**src/rtl/gpr_muldiv_unit.sv**
```systemverilog
// Iterative unsigned MUL/MULHU/DIVU/REMU unit feeding the GPR write port.
// Ports: clk/rst_n, issue_* handshake + operands, flush, busy, reg_write_*.
module gpr_muldiv_unit #(
  parameter int XLEN = 16
) (
  input  logic            clk,
  input  logic            rst_n,
  input  logic            issue_valid,
  output logic            issue_ready,
  input  logic [1:0]      issue_op,
  input  logic [2:0]      issue_rd,
  input  logic [XLEN-1:0] op_a,
  input  logic [XLEN-1:0] op_b,
  input  logic            flush,
  output logic            busy,
  output logic            reg_write_en,
  output logic [2:0]      reg_write_dest,
  output logic [XLEN-1:0] reg_write_data
);

  localparam int CW = $clog2(XLEN);

  typedef enum logic [1:0] {
    S_IDLE,
    S_CALC,
    S_WB
  } state_t;

  state_t          r_state;
  state_t          w_state_nxt;
  logic [CW-1:0]   r_cnt;
  logic [1:0]      r_op;
  logic [2:0]      r_rd;
  logic [XLEN-1:0] r_hi;
  logic [XLEN-1:0] r_lo;
  logic [XLEN-1:0] r_opnd;
  logic [XLEN-1:0] r_wdata;
  logic [2:0]      r_wdest;

  logic            w_accept;
  logic            w_last;
  logic [XLEN:0]   w_sum;
  logic [XLEN:0]   w_sh;
  logic [XLEN:0]   w_diff;
  logic [XLEN-1:0] w_hi_nxt;
  logic [XLEN-1:0] w_lo_nxt;
  logic [XLEN-1:0] w_res;

  assign w_accept = issue_valid && (r_state == S_IDLE) && !flush;
  assign w_last   = (r_cnt == CW'(XLEN - 1));

  // MUL: r_hi:r_lo is the product, r_lo starts as the multiplier.
  // DIV: r_hi is the partial remainder, r_lo shifts dividend out
  // and quotient bits in. A zero divisor naturally yields q=~0, r=a.
  assign w_sum  = {1'b0, r_hi} + (r_lo[0] ? {1'b0, r_opnd} : '0);
  assign w_sh   = {r_hi, r_lo[XLEN-1]};
  assign w_diff = w_sh - {1'b0, r_opnd};

  always_comb begin
    w_hi_nxt = r_hi;
    w_lo_nxt = r_lo;
    if (!r_op[1]) begin
      w_hi_nxt = w_sum[XLEN:1];
      w_lo_nxt = {w_sum[0], r_lo[XLEN-1:1]};
    end else if (!w_diff[XLEN]) begin
      w_hi_nxt = w_diff[XLEN-1:0];
      w_lo_nxt = {r_lo[XLEN-2:0], 1'b1};
    end else begin
      w_hi_nxt = w_sh[XLEN-1:0];
      w_lo_nxt = {r_lo[XLEN-2:0], 1'b0};
    end
  end

  // MUL/DIVU take the low word, MULHU/REMU the high word.
  always_comb begin
    w_res = w_lo_nxt;
    unique case (r_op)
      2'b00, 2'b10: w_res = w_lo_nxt;
      default:      w_res = w_hi_nxt;
    endcase
  end

  always_ff @(posedge clk or negedge rst_n) begin
    if (!rst_n) begin
      r_state <= S_IDLE;
    end else begin
      r_state <= w_state_nxt;
    end
  end

  always_comb begin
    w_state_nxt = r_state;
    unique case (r_state)
      S_IDLE: begin
        if (w_accept) w_state_nxt = S_CALC;
      end
      S_CALC: begin
        if (flush) begin
          w_state_nxt = S_IDLE;
        end else if (w_last) begin
          w_state_nxt = S_WB;
        end
      end
      S_WB:    w_state_nxt = S_IDLE;
      default: w_state_nxt = S_IDLE;
    endcase
  end

  always_ff @(posedge clk or negedge rst_n) begin
    if (!rst_n) begin
      r_cnt   <= '0;
      r_op    <= '0;
      r_rd    <= '0;
      r_hi    <= '0;
      r_lo    <= '0;
      r_opnd  <= '0;
      r_wdata <= '0;
      r_wdest <= '0;
    end else if (w_accept) begin
      r_op   <= issue_op;
      r_rd   <= issue_rd;
      r_cnt  <= '0;
      r_hi   <= '0;
      r_lo   <= issue_op[1] ? op_a : op_b;
      r_opnd <= issue_op[1] ? op_b : op_a;
    end else if (r_state == S_CALC && !flush) begin
      r_hi  <= w_hi_nxt;
      r_lo  <= w_lo_nxt;
      r_cnt <= r_cnt + CW'(1);
      if (w_last) begin
        r_wdata <= w_res;
        r_wdest <= r_rd;
      end
    end
  end

  assign issue_ready    = (r_state == S_IDLE);
  assign busy           = (r_state != S_IDLE);
  assign reg_write_en   = (r_state == S_WB);
  assign reg_write_dest = r_wdest;
  assign reg_write_data = r_wdata;

endmodule

```
**config.mk**
```make
export PLATFORM = asap7
export DESIGN_NAME = gpr_muldiv_unit
export DESIGN_NICKNAME = d
export VERILOG_FILES = /design/src/rtl/gpr_muldiv_unit.sv
export SDC_FILE = /design/constraint.sdc
export NUM_CORES = 1
export LEC_CHECK = 0
export BUFFER_PORTS_ARGS = -buffer_cell BUFx4_ASAP7_75t_R
export CORE_MARGIN = 3
export CORE_UTILIZATION = 52
export CORNER = TC
export CTS_CLUSTER_SIZE = 28
export DETAILED_ROUTE_END_ITERATION = 10
export HOLD_SLACK_MARGIN = 12.0
export MAX_ROUTING_LAYER = M5
export PLACE_DENSITY = 0.72
export SLEW_MARGIN = 20
export SYNTH_ARGS = -nofsm -noshare
export SYNTH_HDL_FRONTEND = slang
export SYNTH_SLANG_ARGS = --single-unit
```
**constraint.sdc**
```tcl
# times in ps, capacitances in fF
create_clock -name clk -period 890 [get_ports clk]
set_clock_uncertainty 10 [all_clocks]
set_input_delay 0 -clock clk [delete_from_list [all_inputs] [get_ports clk]]
set_output_delay 0 -clock clk [all_outputs]
set_load 10 [all_outputs]
```
==> metrics.md, run 1 <==
| Metric | Value |
|---|---|
| Num rows | 52 |
| Die height | 20.51 µm |
| Drt drc | 0 |
| Leakage power | 98.61 nW |
| PD cells | 5352 mW/mm² |
| Post-synth top cells | AND2x2, DFFASRHQNx1, INVx1, NAND2x1, AO21x1 |
| Die width | 20.51 µm |
| I/O Buffers | 62 |
| Nets | 1143 |
| Placed insts | 1041 |
| Critical path capture point type | flip-flop |
| Drt total wl | 2.722 mm |
| Synth top area share | 26.99% |
| Post-synthesis cell count | 863 |
| Slew @ Worst Pin | 212.4 ps |
| Final hold vios | 0 |
| Share of cells above drive strength 1 | 47.87% |
| Routed length per instance | 2.251 µm |
| DR vias | 8832 |
| Layout Cells excl Fill | 1209 |
| Slew Limit Fails | 0 |
| Critical Path RT | 930 ps |
| Crit-path slowest cell | DFFASRHQNx1 |
| Clock Path Buffers | 2 |
| Count leader, synth | AND2x2 |
| Vias in the first global route | 7846 |
| Switching portion of total power | 44.94% |
| Setup repair after global routing missed its margin | no |
| Area contributors post-synth | DFFASRHQNx1, AND2x2, XNOR2x2, NAND2x1, AO21x1 |
| Setup TNS Final | 0 ps |
| Max incr delay on CP | 128 ps |
| Worst Setup Start Kind | flip-flop |
| Die area | 420.8 µm² |
| Post-synth ARST share | 100.0% |
| Worst setup margin | 362.8 ps |
| Pwr Total | 0.6938 mW |
| Sequential share of power | 26.1% |
| H-tree lvl count | 3 |
| Status | finished clean |
| Largest net degree at the start of global routing | 79 |
| Final critical-path required period | 527.2 ps |
| Mapped Area | 109.5 µm² |
| Routed Antenna Nets | 0 |
| Worst-path clk slew | 29 ps |
| Pint | 0.3819 mW |
| CP max FO | 19 |
| # IOs | 63 |
| Antenna diodes | 0 |
| Place WS | 370.8 ps |
| #FFs+latches synth | 78 |
| Top cell by count, worst path | OR3x1 |
| Hold Path Class | in2reg |
| Crit path kind | reg2reg |
| Detailed placement HPWL | 1.913 mm |
| Post-synthesis sequential area ratio | 26.99% |
| Clk root buf | BUFx4 |
| TritonRoute pass-1 iters | 4 |
| Clk pwr share | 9.2% |
| GPL Wtd Cong | 0.6494 |
| Starting DRT DRC Count | 220 |
| GR Overflow Total | 0 |
| Comb power frac | 64.7% |
| Slew HR | 33.62% |
| Clock net sink count | 78 |
| Fmax achieved | 1897 MHz |
| Ys Warns | 1 |
| Net Sw Power | 0.3118 mW |
| MaxCap Viol Count | 0 |
| Starting Density | 53.91% |
| # setup viols final | 0 |
| Core box area | 203.2 µm² |
| CP cell instances | OR3x1, FAx1, INVx1, OR3x1, OA211x2, OAI22x1, AO211x2, AND4x1, OR3x1, AND2x2, OA21x2 |
| Maximum vdd drop | 1632 µV |
| Syn avg cell area | 0.1269 µm² |
| Cell taking the most area after synthesis | DFFASRHQNx1 |
| Layout area overhead | 18.35% |
| Unique masters post-synth | 46 |
| WP data arrival | 567 ps |
| Final period utilization | 59.23% |
| Via density | 7.305 |
| Global-route wire length before repair | 4.168 mm |
| Num CTS Buffers | 9 |
| Worst-Skew Late Latency | 67 ps |
| Tot GR Track Use | 9.978% |
| CTS tree | done |
| Main flop type after synthesis | DFFASRHQNx1 |
-- final timing paths --
path,from,endpoint,slack (ps),depth (start not counted)
worst min-delay path,issue_rd[0],r_rd[0],17,6
worst max-delay path,r_lo[0],r_hi[15],363,11
min in group asynchronous,rst_n,r_hi[13],21,7
max in group asynchronous,rst_n,r_opnd[5],782,7
worst max register to register,r_lo[0],r_hi[15],363,11
worst min register to register,reg_write_data[9],reg_write_data[9],57,1
-- state kept, by name (all words and copies together) (netlist names) --
register        flops
reg_write_data     16
r_rd                3
r_state             2
r_hi               16
r_op                2
r_cnt               4
r_lo               16
reg_write_dest      3
r_opnd             16
-- layout by cell type, fill, tap and decap left out, types with 5 or more instances in the layout --
cell type	instances
AO221x1	13
AND4x1	9
DFFASRHQNx1	78
XOR2x2	11
AOI221x1	6
INVx2	5
AO32x1	9
OAI22x1	9
NOR2x1	43
TIEHIx1	78
MAJx2	10
AO22x1	13
AOI211x1	7
AOI21x1	16
XNOR2x2	37
AO21x1	60
OR3x1	28
BUFx2	149
BUFx4	71
OA21x2	40
OA211x2	41
INVx1	67
AND3x1	42
OR2x2	34
OAI21x1	12
OR4x1	7
NAND2x1	62
AO211x2	6
OA31x2	11
AND2x2	89
XNOR2x1	7
-- cell type report --
class / instances / area [µm²]
Clock buffer: 10 / 0.9914
Tap cell: 104 / 3.033
Timing Repair Buffer: 218 / 18.08
Multi-Input combinational cell: 642 / 70.70
Sequential cell: 78 / 29.57
Clock inverter: 6 / 0.5686
Fill cell: 1029 / 73.54
Tie cell: 78 / 3.412
Inverter: 73 / 3.295
-- power groups by stage --
stage	Clock, mW	Combinational [mW]	Sequential, mW
after floorplan	0	0.435	0.141
after global placement	0	0.425	0.183
after detailed placement	0	0.424	0.183
after CTS	0.0641	0.443	0.180
after global routing	0.0671	0.466	0.184
final	0.0639	0.449	0.181
-- stage by stage --
| step | instance area [µm²] | hold slack, ps | util [%] |
|---|---|---|---|
| after floorplan | 112.9 | -31.16 | - |
| after global placement | 116.7 | 22.84 | 57.43 |
| after detailed placement | 116.7 | 22.93 | 57.43 |
| after CTS | 128.9 | 13.26 | 63.45 |
| after global routing | 129.6 | 14.03 | 63.81 |
| final | 129.6 | 16.53 | 63.81 |
-- logic make-up (layout without fill, tap and decap cells) --
family / count (synthesis) / in the layout / share of synthesized area (%)
fa+ha+maj: 12 / 12 / 1.571
simple gates: 319 / 319 / 25.93
compound gates: 256 / 256 / 28.90
flops: 78 / 78 / 26.99
xor+xnor: 55 / 55 / 8.146
other cells: 1 / 78 / 0.03993
buf+inv: 142 / 307 / 8.425
-- critical path, delay by kind of cell (launching register included) --
kind	cells	cell delay (ps)
fa+ha+maj	1	38
buf+inv	1	25
flops	1	128
simple gates	5	161
compound gates	4	145
-- routing by layer --
| layer | vias up | routed length, µm | track usage (%) |
|---|---|---|---|
| M7 | - | 0 | - |
| M6 | 0 | 0 | - |
| M2 | 4849 | 1005 | 17.76 |
| M4 | 57 | 365 | 3.024 |
| M1 | 3368 | - | - |
| M3 | 558 | 1302 | 15.14 |
| M5 | 0 | 48 | 1.232 |
-- repair_timing --
| action | in CTS | in global routing |
|---|---|---|
| hold endpoints to repair | 115 | 7 |
| hold buffers | 145 | 4 |
| setup buffers | 0 | 0 |
(Power assumes the default switching activity.)
==> run 2, diff against run 1 <==
--- a/config.mk
+++ b/config.mk
@@ -5,6 +5,7 @@
 export SDC_FILE = /design/constraint.sdc
 export NUM_CORES = 1
 export LEC_CHECK = 0
+export ABC_AREA = 1
 export BUFFER_PORTS_ARGS = -buffer_cell BUFx4_ASAP7_75t_R
 export CORE_MARGIN = 3
 export CORE_UTILIZATION = 52
@@ -13,7 +14,7 @@
 export DETAILED_ROUTE_END_ITERATION = 10
 export HOLD_SLACK_MARGIN = 12.0
 export MAX_ROUTING_LAYER = M5
-export PLACE_DENSITY = 0.72
+export PLACE_DENSITY = 0.75
 export SLEW_MARGIN = 20
 export SYNTH_ARGS = -nofsm -noshare
 export SYNTH_HDL_FRONTEND = slang
==> constraint.sdc (replaced) <==
# times in ps, capacitances in fF
create_clock -name clk -period 460 [get_ports clk]
set_clock_uncertainty 10 [all_clocks]
set_input_delay 0 -clock clk [delete_from_list [all_inputs] [get_ports clk]]
set_output_delay 0 -clock clk [all_outputs]
set_load 10 [all_outputs]
==> metrics.md, run 2 <==
| Metric | Value |
|---|---|
| Antenna diodes | 0 (unchanged) |
| Post-synthesis sequential area ratio | 26.97% (about the same) |
| Most frequent cells in the layout | BUFx2, NAND2x1, INVx1 |
| Clk root buf | BUFx4 |
| CP max FO | 10 (-9) |
| Slew @ Worst Pin | 209.0 ps (-3.443 ps) |
| Leakage power | 105.4 nW (+6.9%) |
| Area contributors post-synth | DFFASRHQNx1, NAND2x1, OAI21x1, NOR2x1, AO21x1 |
| Clock net sink count | 78 (unchanged) |
| Starting DRT DRC Count | 214 (-2.7%) |
| Maximum vdd drop | 4256 µV (+160%) |
| Fillers | 1106 (+7.5%) |
| Final hold vios | 0 (unchanged) |
| CTS tree | done |
| GR Overflow Total | 0 (unchanged) |
| MaxCap Viol Count | 0 (unchanged) |
| Die height | 20.52 µm (about the same) |
| Setup TNS Final | 0 ps (unchanged) |
| Nets | 1251 (+9.4%) |
| Status | finished clean |
| Main flop type after synthesis | DFFASRHQNx1 |
| Design Area, Final | 134.1 µm² (+3.4%) |
| Vias in the first global route | 8184 (+4.3%) |
| Num rows | 52 (unchanged) |
| #FFs+latches synth | 78 (unchanged) |
| Die area | 421.0 µm² (about the same) |
| Crit path kind | reg2reg |
| Syn avg cell area | 0.1186 µm² (-6.5%) |
| Critical Path RT | 499 ps (-432 ps) |
| Share of cells above drive strength 1 | 31.99% (-16 points) |
| Commonest non-fill, non-tap cell in the layout | BUFx2 |
| Compound-Gate Fraction of Synth Area | 30.36% (+1.5 points) |
| WP data arrival | 484 ps (-83 ps) |
| Worst setup margin | 14.33 ps (-348.5 ps) |
| Count leader, synth | NAND2x1 |
| Worst Setup Start Kind | flip-flop |
| Crit-path slowest cell | DFFASRHQNx1 |
| Place WS | 14.95 ps (-355.8 ps) |
| I/O Buffers | 62 (unchanged) |
| CP delay by family, top | simple AND/OR/NAND/NOR gates |
| Top cell by count, worst path | NOR2x1 |
| Fmax achieved | 2244 MHz (+18%) |
| Mapped Area | 109.6 µm² (about the same) |
| Drt drc | 0 (unchanged) |
| Worst-path clk slew | 27 ps (-2 ps) |
| Unique masters post-synth | 34 (-26%) |
| Most Crowded Layer GR | M2 |
| Routed length per instance | 2.238 µm (-0.58%) |
| Post-synth top cells | NAND2x1, INVx1, NOR2x1, AO21x1, OAI21x1 |
| Largest net degree at the start of global routing | 79 (unchanged) |
| Slew HR | 34.70% (+1.1 points) |
| Clock Path Buffers | 2 (unchanged) |
| Final period utilization | 96.89% (+38 points) |
| Drt total wl | 2.948 mm (+8.3%) |
| Die width | 20.52 µm (about the same) |
| Layout area overhead | 22.33% |
| Final critical-path required period | 445.7 ps (-81.52 ps) |
| CP cell instances | INVx1, NOR2x1, FAx1, INVx1, NOR2x1, OAI21x1, OAI21x1, AOI21x1, BUFx3, XOR2x2, NOR2x1, NOR2x1, NOR3x1, OAI21x1 |
| Starting Density | 53.95% (about the same) |
| Placed Area | 121.1 µm² (+3.8%) |
| XOR/XNOR Fraction of Synth Area | 6.011% (-2.1 points) |
| M3 global-route usage | 18.33% (+3.2 points) |
| Cell taking the most area after synthesis | DFFASRHQNx1 |
| Simple-gate area share of the yosys netlist | 27.89% (+2.0 points) |
| Via density | 6.910 (-5.4%) |
| # setup viols final | 0 (unchanged) |
| PD cells | 11980 mW/mm² (+120%) |
| Slew Limit Fails | 0 (unchanged) |
| Adder-Cell Fraction of Synth Area | 0.3724% (-1.2 points) |
| Layout Cells excl Fill | 1317 (+8.9%) |
| CP bufs+invs | 3 (+2) |
| Setup repair after global routing missed its margin | no |
| Routed Antenna Nets | 0 (unchanged) |
| Post-synth ARST share | 100.0% (unchanged) |
| Num CTS Buffers | 9 (unchanged) |
| Global-route wire length before repair | 4.506 mm (+8.1%) |
| Tot GR Track Use | 11.12% (+1.1 points) |
| H-tree lvl count | 3 (unchanged) |
| # IOs | 63 (unchanged) |
| Max incr delay on CP | 70 ps (-58 ps) |
| Worst-Skew Late Latency | 68 ps (about the same) |
| Largest family of logic cells by synthesized area | compound AO/OA/AOI/OAI gates |
| Global Route M2 Usage | 18.68% (+0.91 points) |
| Detailed placement HPWL | 2.188 mm (+14%) |
| Post-synthesis cell count | 924 (+7.1%) |
| Fin util | 66.00% (+2.2 points) |
| Core box area | 203.2 µm² (unchanged) |
| TritonRoute pass-1 iters | 4 (unchanged) |
| Hold Path Class | in2async |
| Synth top area share | 26.97% (about the same) |
| DR vias | 9100 (+3.0%) |
| Placed insts | 1151 (+11%) |
| M4 Resource Use GR | 2.501% (-0.52 points) |
| Critical path capture point type | flip-flop |
| GPL Wtd Cong | 0.6768 (+4.2%) |
| Ys Warns | 1 (unchanged) |
## run 2: cell types whose count changed in the layout (fill, tap and decap cells not counted), sizes merged, moves of 35 or more
cell	before	now
OAI21	12	87
AND2	90	45
NAND2	62	137
XNOR2	44	7
INV	79	135
NOR2	43	106
AO21	61	96
AOI21	16	65
## run 2: layout make-up
type                    instances  area (µm²)  area share (%)
well taps                     104       3.033           2.261
clock inverters                 5      0.4811          0.3588
inverters                     130       5.803           4.327
multi-input cells             675       70.86           52.84
clock buffers                  11       1.327          0.9893
tie cells                      78       3.412           2.544
flip-flops and latches         78       29.57           22.05
repair buffers                236       19.62           14.63
## run 2: final timing paths
| check | slack (ps) | cells after the start | start | to |
|---|---|---|---|---|
| max | 14 | 14 | r_lo[15] | reg_write_data[14] |
| min | 7 | 6 | rst_n | r_lo[6] |
| max reg2reg | 14 | 14 | r_lo[15] | reg_write_data[14] |
| min reg2reg | 52 | 1 | r_lo[4] | r_lo[4] |
| max in group asynchronous | 377 | 6 | rst_n | r_hi[13] |
| min in group clk | 15 | 7 | op_a[15] | r_lo[15] |
## run 2: power breakdown
part           leakage, nW  switching (mW)  internal, mW
Clock                 2.28          0.0811        0.0595
Combinational         90.8           0.700         0.471
Sequential            12.4          0.0710         0.224
## run 2: timing repair
item,CTS,global route
hold endpoints to repair,125,0
setup buffers,0,7
endpoints found under the setup margin,0,2
hold buffers,143,0
## run 2: metrics by stage
stage / total power, mW / hold WS (ps)
finish: 1.607 / 7.277
global route: 1.659 / 12.27
CTS: 1.559 / 12.43
detailed placement: 1.390 / 22.49
global placement: 1.385 / 22.23
floorplan: 1.255 / -31.16
## run 2: worst min-delay path: stages
cell	delay [ps]
BUFx2	13
BUFx2	16
BUFx2	16
BUFx4	21
BUFx2	17
BUFx8	39
## run 2: metal layers
metal  share of wire, %  wire, µm
M4                   11       339
M5                  1.9        57
M3                   52      1534
M6                    0         0
M7                    0         0
M2                   34      1016
## run 2: cell families after synthesis
kind of cell / after synthesis
buf+inv: 170
compound gates: 304
flops: 78
other cells: 1
xor+xnor: 41
fa+ha+maj: 2
simple gates: 328
==> run 3, diff against run 2 <==
--- a/config.mk
+++ b/config.mk
@@ -13,7 +13,6 @@
 export CTS_CLUSTER_SIZE = 28
 export DETAILED_ROUTE_END_ITERATION = 10
 export HOLD_SLACK_MARGIN = 12.0
-export MAX_ROUTING_LAYER = M5
 export PLACE_DENSITY = 0.75
 export SLEW_MARGIN = 20
 export SYNTH_ARGS = -nofsm -noshare
==> metrics.md, run 3 (synthesized netlist as in run 2, its figures left out) <==
| Metric | Value |
|---|---|
| CP bufs+invs | 3 (unchanged) |
| Crit path kind | reg2reg |
| Clk root buf | BUFx4 |
| Hold Path Class | in2async |
| Switching portion of total power | 53.20% (+0.17 points) |
| Detailed placement HPWL | 2.182 mm (-0.27%) |
| Pwr Total | 1.604 mW (-0.18%) |
| Critical path capture point type | flip-flop |
| Drt drc | 0 (unchanged) |
| CTS tree | done |
| CP cell instances | INVx1, NOR2x1, FAx1, INVx1, NOR2x1, OAI21x1, OAI21x1, AOI21x1, BUFx3, XOR2x2, NAND2x1, NAND3x1, AOI21x1, OAI21x1 |
| Comb power frac | 73.5% (+0.6 points) |
| GPL Wtd Cong | 0.5951 (-12%) |
| Design Area, Final | 134.1 µm² (about the same) |
| Core box area | 203.2 µm² (unchanged) |
| Routed length per instance | 2.222 µm (-0.75%) |
| Slew @ Worst Pin | 203.5 ps (-5.440 ps) |
| Leakage power | 105.3 nW (about the same) |
| # IOs | 63 (unchanged) |
| Setup TNS Final | 0 ps (unchanged) |
| Fin util | 66.02% (about the same) |
| Die width | 20.52 µm (unchanged) |
| Max incr delay on CP | 70 ps (about the same) |
| Maximum vdd drop | 4514 µV (+6.1%) |
| CP delay by family, top | compound AO/OA/AOI/OAI gates |
| Global Route M2 Usage | 18.60% (-0.078 points) |
| I/O Buffers | 62 (unchanged) |
| Commonest non-fill, non-tap cell in the layout | BUFx2 |
| Largest net degree at the start of global routing | 79 (unchanged) |
| DR vias | 9151 (+0.56%) |
| Die height | 20.52 µm (unchanged) |
| Final critical-path required period | 431.8 ps (-13.88 ps) |
| CP max FO | 6 (-4) |
| Share of cells above drive strength 1 | 31.96% (about the same) |
| Antenna diodes | 0 (unchanged) |
| Tot GR Track Use | 8.470% (-2.6 points) |
| Fmax achieved | 2316 MHz (+3.2%) |
| Critical Path Source | r_lo[15] |
| Most frequent cells in the layout | BUFx2, NAND2x1, INVx1 |
| GR Overflow Total | 0 (unchanged) |
| Via density | 6.943 (+0.48%) |
| MaxCap Viol Count | 0 (unchanged) |
| PD cells | 11960 mW/mm² (-0.21%) |
| Top cell by count, worst path | OAI21x1 |
| Placed insts | 1151 (unchanged) |
| H-tree lvl count | 3 (unchanged) |
| Starting DRT DRC Count | 206 (-3.7%) |
| Global-route wire length before repair | 4.465 mm (-0.91%) |
| Layout area overhead | 22.36% (about the same) |
| Nets | 1252 (+0.080%) |
| Num CTS Buffers | 9 (unchanged) |
| Worst Setup Start Kind | flip-flop |
| Worst-path clk slew | 27 ps (about the same) |
| Sequential share of power | 18.4% (about the same) |
| Critical Path RT | 498 ps (about the same) |
| Fillers | 1064 (-3.8%) |
| Die area | 421.0 µm² (unchanged) |
| Vias in the first global route | 8154 (-0.37%) |
| Routed Antenna Nets | 0 (unchanged) |
| TritonRoute pass-1 iters | 4 (unchanged) |
| Drt total wl | 2.928 mm (-0.68%) |
| Pint | 0.7505 mW (-0.54%) |
| Starting Density | 53.95% (unchanged) |
| Most Crowded Layer GR | M2 |
| Net Sw Power | 0.8532 mW (+0.13%) |
| Crit-path slowest cell | DFFASRHQNx1 |
| M3 global-route usage | 18.13% (-0.20 points) |
| Final hold vios | 0 (unchanged) |
| Clock Path Buffers | 2 (unchanged) |
| # setup viols final | 0 (unchanged) |
| Clk pwr share | 8.0% (-0.8 points) |
| Num rows | 52 (unchanged) |
| Worst-Skew Late Latency | 68 ps (about the same) |
| Placed Area | 121.1 µm² (unchanged) |
| Status | finished clean |
| Layout Cells excl Fill | 1318 (+0.076%) |
| R2r startpoint | r_lo[15] |
| Setup repair after global routing missed its margin | no |
| Slew Limit Fails | 0 (unchanged) |
| Clock net sink count | 78 (unchanged) |
| Final period utilization | 93.87% (-3.0 points) |
| Slew HR | 36.40% (+1.7 points) |
| M4 Resource Use GR | 2.492% (-0.0093 points) |
| WP data arrival | 470 ps (-15 ps) |
## run 3: timing repair
item	in CTS	in global routing
setup buffers	0	8
hold buffers	141	1
setup endpoints to repair	0	3
endpoints found under the hold margin	125	1
## run 3: routing by layer
layer | routed length, µm | vias to the layer above
M7 | 0 | -
M2 | 976 | 5000
M3 | 1529 | 611
M4 | 367 | 60
M5 | 54 | 0
M1 | - | 3480
M6 | 0 | 0
## run 3: path summary, 6_finish.rpt
kind	slack, ps	cells past startpoint	end
worst min register to register	53	1	r_lo[6]
min in group clk	16	7	r_lo[15]
worst max-delay path	28	14	reg_write_data[6]
max in group asynchronous	369	6	r_rd[2]
worst min-delay path	10	6	r_lo[2]
worst max register to register	28	14	reg_write_data[6]
## run 3: worst min-delay path: stages
cell	delay [ps]
BUFx2	14
BUFx2	16
BUFx2	16
BUFx4	22
BUFx2	17
BUFx8	38
## run 3: area by class of cell
cell class                      count  area, µm²  share of cell area [%]
Clock buffer                       10      1.094                  0.8152
Clock inverter                      6     0.5540                  0.4130
Inverter                          130      5.803                   4.326
Multi-Input combinational cell    676      71.03                   52.96
Sequential cell                    78      29.57                   22.04
Tap cell                          104      3.033                   2.261
Tie cell                           78      3.412                   2.543
Timing Repair Buffer              236      19.64                   14.64
## run 3: power by group through the flow
stage / Sequential (mW) / Combinational (mW) / Clock, mW
finish: 0.295 / 1.18 / 0.129
global route: 0.299 / 1.22 / 0.136
CTS: 0.294 / 1.12 / 0.130
detailed placement: 0.299 / 1.09 / 0
global placement: 0.298 / 1.09 / 0
floorplan: 0.282 / 0.973 / 0
## run 3: metrics by stage
stage | setup WS, ps | hold WS, ps
3_3_place_gp | 20.38 | 22.21
2_1_floorplan | 37.43 | -31.16
6_report | 28.21 | 9.842
3_5_place_dp | 12.80 | 22.42
4_1_cts | 12.26 | 12.31
5_1_grt | 13.37 | 11.31
